### src/rtl/input_vc_router.sv
// -----------------------------------------------------------------------------
// ravenoc_pkg / input_vc_router
//
// Receive side of a RaveNoC router port. Incoming flits are buffered in one
// FIFO per virtual channel. Each VC computes an XY route from the head flit at
// its FIFO head and holds that route until the tail flit leaves. Every VC with
// a route is offered to the matching output slot. Each slot picks one VC by
// fixed priority. U-turn packets and orphan body/tail flits are discarded.
//
// Ports
//   clk          single clock
//   arst         synchronous active-high reset
//   fin_req_i    flit from the link (valid, vc_id, fdata)
//   fin_resp_o   ready back to the link
//   fout_req_o   flits to the four other output modules; slot k is the k-th
//                direction of {L,N,S,W,E}, ascending, skipping IN_DIR
//   fout_resp_i  ready from each output module
//   err_o        high in any cycle in which a flit is discarded
//   pkt_cnt_o    (RAVENOC_IN_STATS_EN only) count of forwarded packets
//
// Optional build macro: RAVENOC_IN_STATS_EN adds the packet counter.
// -----------------------------------------------------------------------------
package ravenoc_pkg;
    localparam int N_VIRT_CHN    = 2;
    localparam int VC_WIDTH      = 1;
    localparam bit H_PRIORITY    = 1'b1;
    localparam int MIN_SIZE_FLIT = 1;
    localparam int FLIT_WIDTH    = 32;
    localparam int X_WIDTH       = 2;
    localparam int Y_WIDTH       = 2;
    localparam int PKT_WIDTH     = 8;

    // Header field positions. The order matches s_flit_head_data_t.
    localparam int TYPE_MSB = FLIT_WIDTH - 1;
    localparam int X_MSB    = FLIT_WIDTH - 3;
    localparam int Y_MSB    = X_MSB - X_WIDTH;
    localparam int SIZE_MSB = Y_MSB - Y_WIDTH;

    typedef enum logic [1:0] {
        HEAD_FLIT = 2'b00,
        BODY_FLIT = 2'b01,
        TAIL_FLIT = 2'b10
    } flit_type_t;

    typedef enum logic [2:0] {
        LOCAL_PORT = 3'd0,
        NORTH_PORT = 3'd1,
        SOUTH_PORT = 3'd2,
        WEST_PORT  = 3'd3,
        EAST_PORT  = 3'd4
    } router_dir_t;

    typedef struct packed {
        flit_type_t                                          flit_type;
        logic [X_WIDTH-1:0]                                  x_dest;
        logic [Y_WIDTH-1:0]                                  y_dest;
        logic [PKT_WIDTH-1:0]                                pkt_size;
        logic [FLIT_WIDTH-3-X_WIDTH-Y_WIDTH-PKT_WIDTH:0]     data;
    } s_flit_head_data_t;

    typedef struct packed {
        flit_type_t              flit_type;
        logic [FLIT_WIDTH-3:0]   data;
    } s_flit_data_t;

    typedef struct packed {
        logic                    valid;
        logic [VC_WIDTH-1:0]     vc_id;
        logic [FLIT_WIDTH-1:0]   fdata;
    } s_flit_req_t;

    typedef struct packed {
        logic ready;
    } s_flit_resp_t;
endpackage

module input_vc_router
    import ravenoc_pkg::*;
#(
    parameter int unsigned        FIFO_DEPTH = 2,
    parameter logic [X_WIDTH-1:0] ROUTER_X   = '0,
    parameter logic [Y_WIDTH-1:0] ROUTER_Y   = '0,
    parameter int unsigned        IN_DIR     = 0
) (
    input  logic               clk,
    input  logic               arst,
    input  s_flit_req_t        fin_req_i,
    output s_flit_resp_t       fin_resp_o,
    output s_flit_req_t  [3:0] fout_req_o,
    input  s_flit_resp_t [3:0] fout_resp_i,
    output logic               err_o
`ifdef RAVENOC_IN_STATS_EN
    ,
    output logic [15:0]        pkt_cnt_o
`endif
);

    localparam int unsigned PTR_W = $clog2(FIFO_DEPTH);
    localparam logic [2:0]  IN_PORT = IN_DIR[2:0];

    typedef enum logic {
        VC_IDLE,
        VC_ACTIVE
    } vc_state_t;

    logic [FLIT_WIDTH-1:0] mem [N_VIRT_CHN][FIFO_DEPTH];
    logic [PTR_W:0]        wr_ptr [N_VIRT_CHN];
    logic [PTR_W:0]        rd_ptr [N_VIRT_CHN];
    logic [N_VIRT_CHN-1:0] empty;
    logic [N_VIRT_CHN-1:0] full;
    logic                  push_en;

    logic [FLIT_WIDTH-1:0] head      [N_VIRT_CHN];
    flit_type_t            ftype     [N_VIRT_CHN];
    logic [1:0]            cur_route [N_VIRT_CHN];
    logic [N_VIRT_CHN-1:0] is_single;
    logic [N_VIRT_CHN-1:0] route_ok;
    logic [N_VIRT_CHN-1:0] discard;
    logic [N_VIRT_CHN-1:0] pop_fwd;
    logic [N_VIRT_CHN-1:0] pop;

    vc_state_t             state_q    [N_VIRT_CHN];
    vc_state_t             state_next [N_VIRT_CHN];
    logic [1:0]            route_q    [N_VIRT_CHN];
    logic [1:0]            route_next [N_VIRT_CHN];
    logic [N_VIRT_CHN-1:0] drop_q;
    logic [N_VIRT_CHN-1:0] drop_next;

    logic [3:0]            win_ok;
    logic [VC_WIDTH-1:0]   win_vc [4];

    function automatic router_dir_t xy_route(input logic [X_WIDTH-1:0] x,
                                             input logic [Y_WIDTH-1:0] y);
        if (x > ROUTER_X)      return EAST_PORT;
        else if (x < ROUTER_X) return WEST_PORT;
        else if (y > ROUTER_Y) return SOUTH_PORT;
        else if (y < ROUTER_Y) return NORTH_PORT;
        else                   return LOCAL_PORT;
    endfunction

    // The own direction is never a slot, so directions above it shift down.
    function automatic logic [1:0] dir_to_slot(input logic [2:0] d);
        if (d < IN_PORT) return d[1:0];
        else             return 2'(d - 3'd1);
    endfunction

    // With H_PRIORITY the scan runs upward, so the highest VC is written last
    // and wins. Otherwise the scan runs downward and the lowest VC wins.
    function automatic int unsigned arb_idx(input int unsigned i);
        if (H_PRIORITY) return i;
        else            return N_VIRT_CHN - 1 - i;
    endfunction

    // ------------------------------------------------------------------ push
    assign fin_resp_o.ready = ~full[fin_req_i.vc_id] & ~arst;
    assign push_en          = fin_req_i.valid & fin_resp_o.ready;

    always_comb begin
        for (int unsigned v = 0; v < N_VIRT_CHN; v++) begin
            empty[v] = (wr_ptr[v] == rd_ptr[v]);
            full[v]  = (wr_ptr[v][PTR_W] != rd_ptr[v][PTR_W]) &&
                       (wr_ptr[v][PTR_W-1:0] == rd_ptr[v][PTR_W-1:0]);
        end
    end

    always_ff @(posedge clk) begin
        if (push_en)
            mem[fin_req_i.vc_id][wr_ptr[fin_req_i.vc_id][PTR_W-1:0]] <= fin_req_i.fdata;
    end

    always_ff @(posedge clk) begin
        if (arst) begin
            for (int unsigned v = 0; v < N_VIRT_CHN; v++) begin
                wr_ptr[v] <= '0;
                rd_ptr[v] <= '0;
            end
        end else begin
            for (int unsigned v = 0; v < N_VIRT_CHN; v++) begin
                if (push_en && fin_req_i.vc_id == VC_WIDTH'(v))
                    wr_ptr[v] <= wr_ptr[v] + {{PTR_W{1'b0}}, 1'b1};
                if (pop[v])
                    rd_ptr[v] <= rd_ptr[v] + {{PTR_W{1'b0}}, 1'b1};
            end
        end
    end

    // ------------------------------------------- per-VC route / discard
    always_comb begin
        route_ok  = '0;
        discard   = '0;
        is_single = '0;
        for (int unsigned v = 0; v < N_VIRT_CHN; v++) begin
            head[v]      = mem[v][rd_ptr[v][PTR_W-1:0]];
            ftype[v]     = flit_type_t'(head[v][TYPE_MSB -: 2]);
            is_single[v] = (head[v][SIZE_MSB -: PKT_WIDTH] == PKT_WIDTH'(MIN_SIZE_FLIT));
            cur_route[v] = route_q[v];
            if (!empty[v]) begin
                if (state_q[v] == VC_ACTIVE) begin
                    if (drop_q[v]) discard[v]  = 1'b1;
                    else           route_ok[v] = 1'b1;
                end else if (ftype[v] == HEAD_FLIT) begin
                    if (xy_route(head[v][X_MSB -: X_WIDTH], head[v][Y_MSB -: Y_WIDTH]) == IN_PORT) begin
                        discard[v] = 1'b1;
                    end else begin
                        route_ok[v]  = 1'b1;
                        cur_route[v] = dir_to_slot(xy_route(head[v][X_MSB -: X_WIDTH],
                                                            head[v][Y_MSB -: Y_WIDTH]));
                    end
                end else begin
                    discard[v] = 1'b1;
                end
            end
        end
    end

    // ------------------------------------------------------- output select
    always_comb begin
        win_ok     = '0;
        fout_req_o = '0;
        pop_fwd    = '0;
        for (int unsigned k = 0; k < 4; k++) begin
            win_vc[k] = '0;
            for (int unsigned i = 0; i < N_VIRT_CHN; i++) begin
                if (route_ok[arb_idx(i)] && cur_route[arb_idx(i)] == 2'(k)) begin
                    win_ok[k] = 1'b1;
                    win_vc[k] = VC_WIDTH'(arb_idx(i));
                end
            end
            if (win_ok[k]) begin
                fout_req_o[k].valid = 1'b1;
                fout_req_o[k].vc_id = win_vc[k];
                fout_req_o[k].fdata = head[win_vc[k]];
                if (fout_resp_i[k].ready)
                    pop_fwd[win_vc[k]] = 1'b1;
            end
        end
    end

    assign pop   = pop_fwd | discard;
    assign err_o = |discard;

    // ------------------------------------------------------------ VC FSMs
    always_comb begin
        for (int unsigned v = 0; v < N_VIRT_CHN; v++) begin
            state_next[v] = state_q[v];
            route_next[v] = route_q[v];
        end
        drop_next = drop_q;
        for (int unsigned v = 0; v < N_VIRT_CHN; v++) begin
            if (pop[v]) begin
                case (state_q[v])
                    VC_IDLE: begin
                        // Only a multi-flit head opens a lock. A discarded head
                        // locks with the drop flag so its body follows it out.
                        if (ftype[v] == HEAD_FLIT && !is_single[v]) begin
                            state_next[v] = VC_ACTIVE;
                            route_next[v] = cur_route[v];
                            drop_next[v]  = discard[v];
                        end
                    end
                    VC_ACTIVE: begin
                        if (ftype[v] == TAIL_FLIT) begin
                            state_next[v] = VC_IDLE;
                            drop_next[v]  = 1'b0;
                        end
                    end
                    default: state_next[v] = VC_IDLE;
                endcase
            end
        end
    end

    always_ff @(posedge clk) begin
        if (arst) begin
            for (int unsigned v = 0; v < N_VIRT_CHN; v++) begin
                state_q[v] <= VC_IDLE;
                route_q[v] <= '0;
            end
            drop_q <= '0;
        end else begin
            for (int unsigned v = 0; v < N_VIRT_CHN; v++) begin
                state_q[v] <= state_next[v];
                route_q[v] <= route_next[v];
            end
            drop_q <= drop_next;
        end
    end

`ifdef RAVENOC_IN_STATS_EN
    logic [15:0] pkt_inc;
    logic [15:0] pkt_cnt;

    always_comb begin
        pkt_inc = '0;
        for (int unsigned v = 0; v < N_VIRT_CHN; v++) begin
            if (pop_fwd[v] &&
                ((state_q[v] == VC_ACTIVE && ftype[v] == TAIL_FLIT) ||
                 (state_q[v] == VC_IDLE && ftype[v] == HEAD_FLIT && is_single[v])))
                pkt_inc = pkt_inc + 16'd1;
        end
    end

    always_ff @(posedge clk) begin
        if (arst) pkt_cnt <= '0;
        else      pkt_cnt <= pkt_cnt + pkt_inc;
    end

    assign pkt_cnt_o = pkt_cnt;
`endif

endmodule

### config.mk
export PLATFORM = ihp-sg13g2
export DESIGN_NAME = input_vc_router
export DESIGN_NICKNAME = d
export VERILOG_FILES = /design/src/rtl/input_vc_router.sv
export SDC_FILE = /design/constraint.sdc
export NUM_CORES = 1
export LEC_CHECK = 0
export BUFFER_PORTS_ARGS = -buffer_cell sg13g2_buf_2
export CORE_ASPECT_RATIO = 1.5
export CORE_MARGIN = 24
export CORE_UTILIZATION = 45
export DETAILED_ROUTE_END_ITERATION = 12
export PLACE_DENSITY = 0.72
export SYNTH_ARGS = -nofsm -noshare
export SYNTH_HDL_FRONTEND = slang
export SYNTH_SLANG_ARGS = --single-unit
### constraint.sdc
create_clock -name clk -period 2.15 [get_ports clk]
set_input_delay 0.3225 -clock clk [delete_from_list [all_inputs] [get_ports clk]]
set_output_delay 0.3225 -clock clk [all_outputs]
set_load 0.01 [all_outputs]
==> impl_metrics.py, run 1 <==
metrics = {
    "detailed_routing": {
        "wl_metal3_um": 16000,
        "wl_um": 38600,
        "via_per_inst": 5.83,
        "metal4_length_um": 1810,
        "dr.pass1.iters": 4,
        "ant_nets": 0,
        "route.detailed.wl_per_inst_um": 29.2,
        "num_vias": 7696,
        "drt_iter0_drc": 503,
        "metal2_length_um": 20800,
        "drc_errors": 0,
    },
    "critical_path": {
        "critical_path.startpoint_type": "flip-flop",
        "critPathBufInv": 4,
        "r2r-start": "rd_ptr[0][2]",
        "crit_chain": "buf_8 > nor4_2 > a21o_1 > a21oi_2 > or3_1 > nor2_2 > buf_8 > buf_8 > nand2_1 > o21ai_1 > buf_2",
        "critical_path.startpoint": "rd_ptr[0][0]",
        "max_stage_delay_ns": 0.21,
        "critical_path_peak_fanout": 7,
        "worstPathArrival_ns": 1.77,
        "cp.required_ns": 1.83,
        "cp-end-kind": "output pin",
        "crit_top_cell": "buf_8",
        "cpLargestDelayFamily": "simple AND/OR/NAND/NOR gates",
        "slowest_stage": "dfrbpq_2",
        "path_class": "reg -> out",
    },
    "die": {
        "rows": 58,
        "core-area_sq_um": 32700,
        "ios": 178,
        "initial_core_util_pct": 46.1,
        "dieArea_sq_um": 53800,
        "die_x_um": 198,
        "tap_cells": 0,
        "die_h_um": 272,
    },
    "timing": {
        "skew_ns": 0.00602,
        "fanout_violations": 1,
        "tightest_slew_ns": 0.412,
        "hold_viol": 0,
        "fin_hold_ws_ns": 0.165,
        "setup_viol": 0,
        "setup_slack_ns": 0.0573,
        "period_minus_slack_ns": 2.09,
        "max_freq_mhz": 478,
        "drv_slew": 0,
        "fin_crit_sh_pct": 97.3,
        "rsz0062_at_grt": "yes",
        "max_slew_margin_pct": 83.6,
    },
    "placed_design": {
        "hpwl_um": 30400,
        "post-place-ws_ns": 0.184,
        "port_buffers": 177,
        "place.gp.congestion": 0.557,
    },
    "final_layout": {
        "area_delta_synth_final_pct": 33.2,
        "mostFrequentLayoutCell": "buf_2",
        "mostFrequentLayoutCells": "buf_2, mux2_1, o21ai_1, tiehi, dfrbpq_1",
        "drive_gt1_share_pct": 25.1,
        "multiInputGateArea_sq_um": 7400,
        "seqCellArea_sq_um": 7060,
        "fillCellCount": 1711,
        "nets": 1346,
        "antenna_cells": 0,
    },
    "yosys": {
        "synth_flop_cell": "dfrbpq_1",
        "synth_area_sq_um": 15100,
        "synth.top_cell.area_share_pct": 46.7,
        "yosysTopAreaCell": "dfrbpq_1",
        "synth-warning-count": 1,
        "synthDistinctLibCells": 36,
        "synthTopCellsByArea": "dfrbpq_1, mux2_1, o21ai_1",
        "avgSynthCellArea_sq_um": 17.1,
        "ys_ff_latch": 144,
        "yosysSeqAreaShare_pct": 46.7,
        "syn_inst": 884,
    },
    "clock_tree": {
        "cts-root-buf": "buf_8",
        "cts_max_path_buffers": 3,
        "cts_tree": "done",
        "clk_pin_slew_ns": 0.03,
        "cts.sinks": 144,
        "cts_htree_levels": 5,
        "cts_inserted_buffers": 49,
        "clkLatencyLatePin_ns": 0.36,
    },
    "global_routing": {
        "grt_pass1_wl_um": 56600,
        "grt_pass1_vias": 7643,
        "grt_max_degree": 17,
        "gr-total-overflow": 0,
        "antenna_found_initial": 0,
        "grt.total_usage_pct": 9.40,
    },
    "worst_hold_path": {
        "worstHoldStart": "fin_req_i[18]",
        "hp-class": "in -> reg",
    },
    "pwr": {
        "ir_drop_v": 0.00594,
        "p_leak_nw": 937,
        "powerDensity_nw_per_um2": 654,
    },
    "flow_run": {
        "maxCapViolCount": 0,
    },
    "run_status": {
        "status": "finished with violations",
        "violations": "max-fanout violations",
    },
}
==> where the power goes <==
group / switching [mW] / internal, mW
Sequential: 0.505 / 5.14
Clock: 0.976 / 2.23
Combinational: 2.32 / 1.97
Total: 3.80 / 9.33
==> metal layers <==
metal   GRT usage (%)  vias up  part of all wire [%]
Metal5              0        -                     0
Metal3           13.8      279                    41
Metal4              0        0                   4.7
Metal2           25.0     3533                    54
Metal1              -     3884                     -
==> layout make-up <==
class,count,area share (%)
multi-input combinational,652,36.8
sequential,144,35.1
timing repair buffer,297,14.4
clock buffer,49,7.48
tie,144,5.20
inverter,18,0.524
clock inverter,16,0.433
==> through the flow <==
stage / TNS, ns / total power [mW] / utilization, % / instance area [sq um] / cells
after detailed placement: 0 / 9.50 / 54.4 / 17800 / 1229
final: 0 / 13.1 / 61.4 / 20100 / 1320
after CTS: -0.00310 / 12.9 / 59.8 / 19600 / 1303
after global routing: -0.863 / 13.8 / 61.4 / 20100 / 1320
after global placement: 0 / 9.40 / 54.4 / 17800 / 1229
after floorplan: 0 / 8.12 / - / 16100 / 1027
==> kinds of logic (layout without fill, tap and decap cells) <==
kind of cell	after synthesis	after routing	synth area share [%]
XOR/XNOR	5	5	0.481
flip-flops	144	144	46.7
other	1	144	0.0481
buffers and inverters	87	380	5.07
AND/OR/NAND/NOR	274	274	15.2
multiplexers	159	159	19.1
AO/OA/AOI/OAI	214	214	13.3
==> path summary, 6_finish.rpt <==
check	endpoint	slack, ns	cells after the start
setup / recovery	fout_req_o[37]	0.06	11
hold / removal	mem[0][50]	0.16	3
setup reg to reg	rd_ptr[0][1]	0.22	10
hold reg to reg	mem[1][9]	0.31	1
==> synth_stat cells (5+ instances only) <==
master and number:
nand2b_1 6, buf_1 39, a21oi_1 52, a21o_1 8, inv_1 17, nand3_1 9, and2_1 35, mux2_1 159
nor3_1 10, dfrbpq_1 144, nand2_1 147, nor2_1 21, nand3b_1 5, nor4_1 7, o21ai_1 146, nor2b_1 12
buf_2 17, buf_4 9
==> flip-flops by register name (all words and copies together), names as in the netlist <==
name     cells
mem        128
rd_ptr       4
route_q      4
wr_ptr       4
drop_q       2
state_q      2
==> tightest hold or removal path: stages <==
cell and delay [ns]:
buf_2 0.08, nand2_1 0.04, o21ai_1 0.04
==> repair_timing <==
action                     in CTS  in global routing
pin swaps                       3                 14
setup buffers                   9                 17
cloned                          0                  0
gates resized for setup        33                 74
setup endpoints to repair     112                120
hold buffers                    0                  0
No activity file was read; power rests on OpenSTA's default activity.
==> inputs of run 2 (changes only) <==
--- a/config.mk
+++ b/config.mk
@@ -6,11 +6,13 @@
 export NUM_CORES = 1
 export LEC_CHECK = 0
 export BUFFER_PORTS_ARGS = -buffer_cell sg13g2_buf_2
+export CAP_MARGIN = 15
 export CORE_ASPECT_RATIO = 1.5
 export CORE_MARGIN = 24
 export CORE_UTILIZATION = 45
 export DETAILED_ROUTE_END_ITERATION = 12
 export PLACE_DENSITY = 0.72
+export RECOVER_POWER = 50
 export SYNTH_ARGS = -nofsm -noshare
 export SYNTH_HDL_FRONTEND = slang
 export SYNTH_SLANG_ARGS = --single-unit
==> constraint.sdc (replaced) <==
create_clock -name clk -period 2.15 [get_ports clk]
set_input_delay 0.3225 -clock clk [delete_from_list [all_inputs] [get_ports clk]]
set_output_delay 0.3225 -clock clk [all_outputs]
set_load 0.005 [all_outputs]
==> impl_metrics.py, run 2 (same netlist as run 1, synthesis figures left out) <==
metrics = {
    "timing": {
        "skew_ns": 0.00761,
        "fin_tns_setup_ns": 0,
        "drv_slew": 0,
        "fin_crit_sh_pct": 98.9,
        "rsz0062_at_grt": "yes",
        "setup_slack_ns": 0.0237,
        "setup_viol": 0,
        "period_minus_slack_ns": 2.13,
        "max_freq_mhz": 470,
        "hold_viol": 0,
        "tightest_slew_ns": 0.372,
        "max_slew_margin_pct": 85.1,
        "fanout_violations": 1,
    },
    "detailed_routing": {
        "via_per_inst": 5.91,
        "num_vias": 7808,
        "drc_errors": 0,
        "wl_metal3_um": 16100,
        "ant_nets": 0,
        "metal4_length_um": 2240,
        "wl_um": 38800,
        "route.detailed.wl_per_inst_um": 29.4,
        "drt_iter0_drc": 611,
        "dr.pass1.iters": 5,
        "metal2_length_um": 20400,
    },
    "pwr": {
        "switchingPower_mw": 3.64,
        "seq_power_share_pct": 43.7,
        "swShare_pct": 28.2,
        "pwr-share-comb_pct": 31.3,
        "powerDensity_nw_per_um2": 646,
        "pwr-share-clk_pct": 24.9,
        "p_leak_nw": 934,
        "p_int_mw": 9.24,
        "ir_drop_v": 0.0112,
    },
    "final_layout": {
        "mostFrequentLayoutCells": "buf_2, mux2_1, o21ai_1, tiehi, nand2_1",
        "multiInputGateArea_sq_um": 7310,
        "antenna_cells": 0,
        "mostFrequentLayoutCell": "buf_2",
        "largest_register_ffs": 128,
        "area_delta_synth_final_pct": 32.0,
        "seqCellArea_sq_um": 7060,
        "nets": 1347,
        "drive_gt1_share_pct": 22.6,
        "fillCellCount": 1736,
    },
    "placed_design": {
        "hpwl_um": 30700,
        "post-place-ws_ns": 0.161,
        "port_buffers": 177,
        "place.gp.congestion": 0.564,
    },
    "die": {
        "die_x_um": 198,
        "core-area_sq_um": 32700,
        "initial_core_util_pct": 46.1,
        "dieArea_sq_um": 53800,
        "tap_cells": 0,
        "rows": 58,
        "die_h_um": 272,
        "ios": 178,
    },
    "critical_path": {
        "cp.required_ns": 1.83,
        "path_class": "reg -> out",
        "r2r-start": "rd_ptr[0][0]",
        "crit_chain": "buf_8 > nor4_2 > a21o_1 > a21oi_2 > or3_1 > nor2_2 > buf_8 > buf_8 > nand2_1 > o21ai_1 > buf_2",
        "critical_path.startpoint": "rd_ptr[0][0]",
        "critical_path_peak_fanout": 7,
        "reg2reg_slack_ns": 0.18,
        "cp-end-kind": "output pin",
        "slowest_stage": "dfrbpq_2",
        "max_stage_delay_ns": 0.20,
        "crit_top_cell": "buf_8",
        "critical_path.startpoint_type": "flip-flop",
        "worstPathArrival_ns": 1.80,
    },
    "worst_hold_path": {
        "worstHoldStart": "fin_req_i[18]",
        "hp-class": "in -> reg",
    },
    "run_status": {
        "violations": "max-fanout violations",
        "status": "finished with violations",
    },
    "global_routing": {
        "grt_pass1_vias": 7627,
        "antenna_found_initial": 0,
        "grt.total_usage_pct": 9.47,
        "gr-total-overflow": 0,
        "grt_pass1_wl_um": 57000,
        "grt_max_degree": 17,
    },
    "clock_tree": {
        "cts_inserted_buffers": 49,
        "cts_tree": "done",
        "cts-root-buf": "buf_8",
        "clk_pin_slew_ns": 0.03,
        "cts_htree_levels": 5,
        "ctsHoldBuffers": 0,
        "clkLatencyLatePin_ns": 0.37,
        "cts_max_path_buffers": 3,
        "cts.sinks": 144,
    },
    "flow_run": {
        "maxCapViolCount": 0,
    },
}
-- run 2: routing by layer --
metal	GRT usage, %	part of all wire, %	vias up
Metal3	13.8	42	333
Metal5	0	0.026	-
Metal2	25.0	53	3586
Metal1	-	-	3887
Metal4	0.455	5.8	2
-- run 2: power groups by stage --
stage / sequential, mW / combinational, mW / clock (mW)
floorplan: 5.45 / 2.56 / 0
global placement: 5.62 / 3.68 / 0
detailed placement: 5.66 / 3.73 / 0
CTS: 5.64 / 3.84 / 3.24
global route: 5.73 / 4.41 / 3.37
finish: 5.63 / 4.03 / 3.21
-- run 2: cell type report --
class,instances,share of cell area [%]
Multi-Input combinational cell,652,36.7
Sequential cell,144,35.5
Timing Repair Buffer,298,14.0
Clock buffer,49,7.55
Tie cell,144,5.25
Inverter,18,0.565
Clock inverter,16,0.437
-- run 2: critical path: cells and delay by family, from the launching register on --
family	cells	cell delay, ns
AND/OR/NAND/NOR	4	0.53
buffers and inverters	4	0.40
AO/OA/AOI/OAI	3	0.30
flip-flops	1	0.20
-- run 2: repair_timing --
| action | in CTS | in global routing |
|---|---|---|
| gates resized for setup | 26 | 46 |
| setup buffers | 12 | 24 |
| pin swaps | 6 | 12 |
| setup endpoints to repair | 119 | 112 |
-- run 2: worst paths after layout --
| check | endpoint | depth (start not counted) |
|---|---|---|
| hold reg to reg | mem[0][43] | 1 |
| setup reg to reg | rd_ptr[0][0] | 11 |
| hold / removal | mem[0][50] | 3 |
| setup / recovery | fout_req_o[49] | 11 |
-- run 2: stage by stage --
step,power (mW),util [%],cells,hold WS (ns),instance area (sq um)
2_1_floorplan,8.01,-,1027,0.290,16100
3_3_place_gp,9.30,54.4,1223,0.307,17800
3_5_place_dp,9.39,54.4,1223,0.310,17800
4_1_cts,12.7,59.8,1299,0.136,19600
5_1_grt,13.5,60.8,1321,0.125,19900
6_report,12.9,60.8,1321,0.157,19900
==> inputs of run 3 (changes only) <==
--- a/config.mk
+++ b/config.mk
@@ -13,6 +13,7 @@
 export DETAILED_ROUTE_END_ITERATION = 12
 export PLACE_DENSITY = 0.72
 export RECOVER_POWER = 50
+export SLEW_MARGIN = 25
 export SYNTH_ARGS = -nofsm -noshare
 export SYNTH_HDL_FRONTEND = slang
 export SYNTH_SLANG_ARGS = --single-unit
==> constraint.sdc (replaced) <==
create_clock -name clk -period 2.3 [get_ports clk]
set_input_delay 0.23 -clock clk [delete_from_list [all_inputs] [get_ports clk]]
set_output_delay 0.23 -clock clk [all_outputs]
set_load 0.005 [all_outputs]
==> impl_metrics.py, run 3 (same netlist as run 1, synthesis figures left out) <==
metrics = {
    "run_status": {
        "status": "finished with violations",
        "violations": "max-fanout violations",
    },
    "timing": {
        "setup_viol": 0,
        "tightest_slew_ns": 0.419,
        "setup_slack_ns": 0.115,
        "skew_ns": 0.00464,
        "period_minus_slack_ns": 2.18,
        "drv_slew": 0,
        "fanout_violations": 1,
        "fin_crit_sh_pct": 95.0,
        "max_freq_mhz": 458,
        "hold_viol": 0,
        "max_slew_margin_pct": 83.3,
    },
    "global_routing": {
        "gr-total-overflow": 0,
        "grt_pass1_wl_um": 56800,
        "antenna_found_initial": 0,
        "grt.total_usage_pct": 9.49,
        "grt_pass1_vias": 7576,
        "grt_max_degree": 17,
    },
    "critical_path": {
        "cp-end-kind": "output pin",
        "regToRegEndpoint": "state_q[0][0]",
        "rr_worst_depth": 12,
        "r2r-start": "rd_ptr[0][2]",
        "reg2reg_slack_ns": 0.47,
        "cp.required_ns": 2.07,
        "critical_path.startpoint_type": "flip-flop",
        "path_class": "reg -> out",
        "worstPathArrival_ns": 1.95,
        "critical_path_peak_fanout": 8,
    },
    "clock_tree": {
        "cts_inserted_buffers": 49,
        "cts_htree_levels": 5,
        "clkLatencyLatePin_ns": 0.37,
        "cts.sinks": 144,
        "clk_pin_slew_ns": 0.03,
        "cts-root-buf": "buf_8",
        "cts_tree": "done",
        "cts_max_path_buffers": 3,
        "ctsHoldBuffers": 0,
    },
    "die": {
        "initial_core_util_pct": 46.1,
        "tap_cells": 0,
        "core-area_sq_um": 32700,
        "rows": 58,
        "ios": 178,
        "die_h_um": 272,
        "die_x_um": 198,
        "dieArea_sq_um": 53800,
    },
    "placed_design": {
        "hpwl_um": 30700,
        "post-place-ws_ns": 0.221,
        "place.gp.congestion": 0.573,
        "place_inst": 1219,
        "port_buffers": 177,
    },
    "final_layout": {
        "area_delta_synth_final_pct": 28.6,
        "mostFrequentLayoutCell": "buf_2",
        "nets": 1319,
        "multiInputGateArea_sq_um": 7270,
        "largest_register_ffs": 128,
        "finalNonFillerCells": 1293,
        "antenna_cells": 0,
        "mostFrequentLayoutCells": "buf_2, mux2_1, nand2_1, o21ai_1, tiehi",
        "seqCellArea_sq_um": 7060,
        "fin_util_pct": 59.3,
        "fillCellCount": 1762,
        "drive_gt1_share_pct": 20.3,
    },
    "detailed_routing": {
        "num_vias": 7574,
        "dr.pass1.iters": 5,
        "via_per_inst": 5.86,
        "route.detailed.wl_per_inst_um": 29.8,
        "ant_nets": 0,
        "wl_um": 38600,
        "drt_iter0_drc": 473,
        "drc_errors": 0,
    },
    "worst_hold_path": {
        "hold_depth": 3,
        "worstHoldStart": "fin_req_i[18]",
        "hp-class": "in -> reg",
        "holdPathEnd": "mem[1][50]",
    },
    "pwr": {
        "p_leak_nw": 958,
        "powerDensity_nw_per_um2": 609,
        "switchingPower_mw": 3.36,
        "p_int_mw": 8.46,
        "swShare_pct": 28.4,
        "pwr-share-comb_pct": 29.9,
        "seq_power_share_pct": 44.6,
        "power_mw": 11.8,
        "pwr-share-clk_pct": 25.5,
        "ir_drop_v": 0.0121,
    },
    "flow_run": {
        "maxCapViolCount": 0,
    },
}
-- run 3: how the worst max path moves through the flow --
stage                       startpoint              end  slack, ns
final                     rd_ptr[0][2]   fout_req_o[48]       0.12
after global routing      rd_ptr[0][2]   fout_req_o[62]      -0.01
after CTS                 rd_ptr[0][2]   fout_req_o[48]      0.006
after detailed placement  rd_ptr[0][0]  fout_req_o[115]       0.22
after global placement    rd_ptr[0][0]  fout_req_o[117]       0.28
after floorplan           rd_ptr[0][0]     rd_ptr[0][1]       0.87
-- run 3: power by group through the flow --
stage,combinational (mW),clock (mW),sequential [mW]
2_1_floorplan,2.39,0,5.09
3_3_place_gp,3.42,0,5.26
3_5_place_dp,3.47,0,5.29
4_1_cts,3.51,3.02,5.26
5_1_grt,3.89,3.14,5.36
6_report,3.53,3.01,5.26
-- run 3: final cells by class --
cell class / count / area share, %
clock inverter: 16 / 0.449
timing repair buffer: 270 / 12.0
clock buffer: 49 / 7.75
tie: 144 / 5.39
multi-input combinational: 652 / 37.5
sequential: 144 / 36.4
inverter: 18 / 0.533
-- run 3: timing repair --
item / in CTS / in global routing
setup buffers: 5 / 4
pin swaps: 2 / 0
gates resized for setup: 1 / 16
gates cloned: 0 / 0
endpoints found under the setup margin: 42 / 92
-- run 3: per-stage QoR --
stage               hold WS, ns  setup TNS, ns  instance area [sq um]
floorplan                 0.290              0                  16100
global placement          0.308              0                  17700
detailed placement        0.309              0                  17700
CTS                      0.0278              0                  19300
global route             0.0338        -0.0326                  19400
finish                   0.0597              0                  19400
-- run 3: worst max-delay path, stage by stage, from the launching register on --
cell and delay (ns):
dfrbpq_1 0.23, buf_2 0.14, nor3_2 0.05, a21o_1 0.15, o21ai_1 0.15, a21o_2 0.16, buf_1 0.23, buf_1 0.25
o21ai_1 0.12, buf_2 0.11
-- run 3: layer usage --
layer | part of all wire [%] | global-route usage (%) | wire (um) | vias up
Metal1 | - | - | - | 3838
Metal2 | 55 | 25.2 | 21100 | 3515
Metal3 | 42 | 13.9 | 16100 | 221
Metal4 | 3.6 | 0.166 | 1380 | 0
Metal5 | 0 | 0 | 0 | -
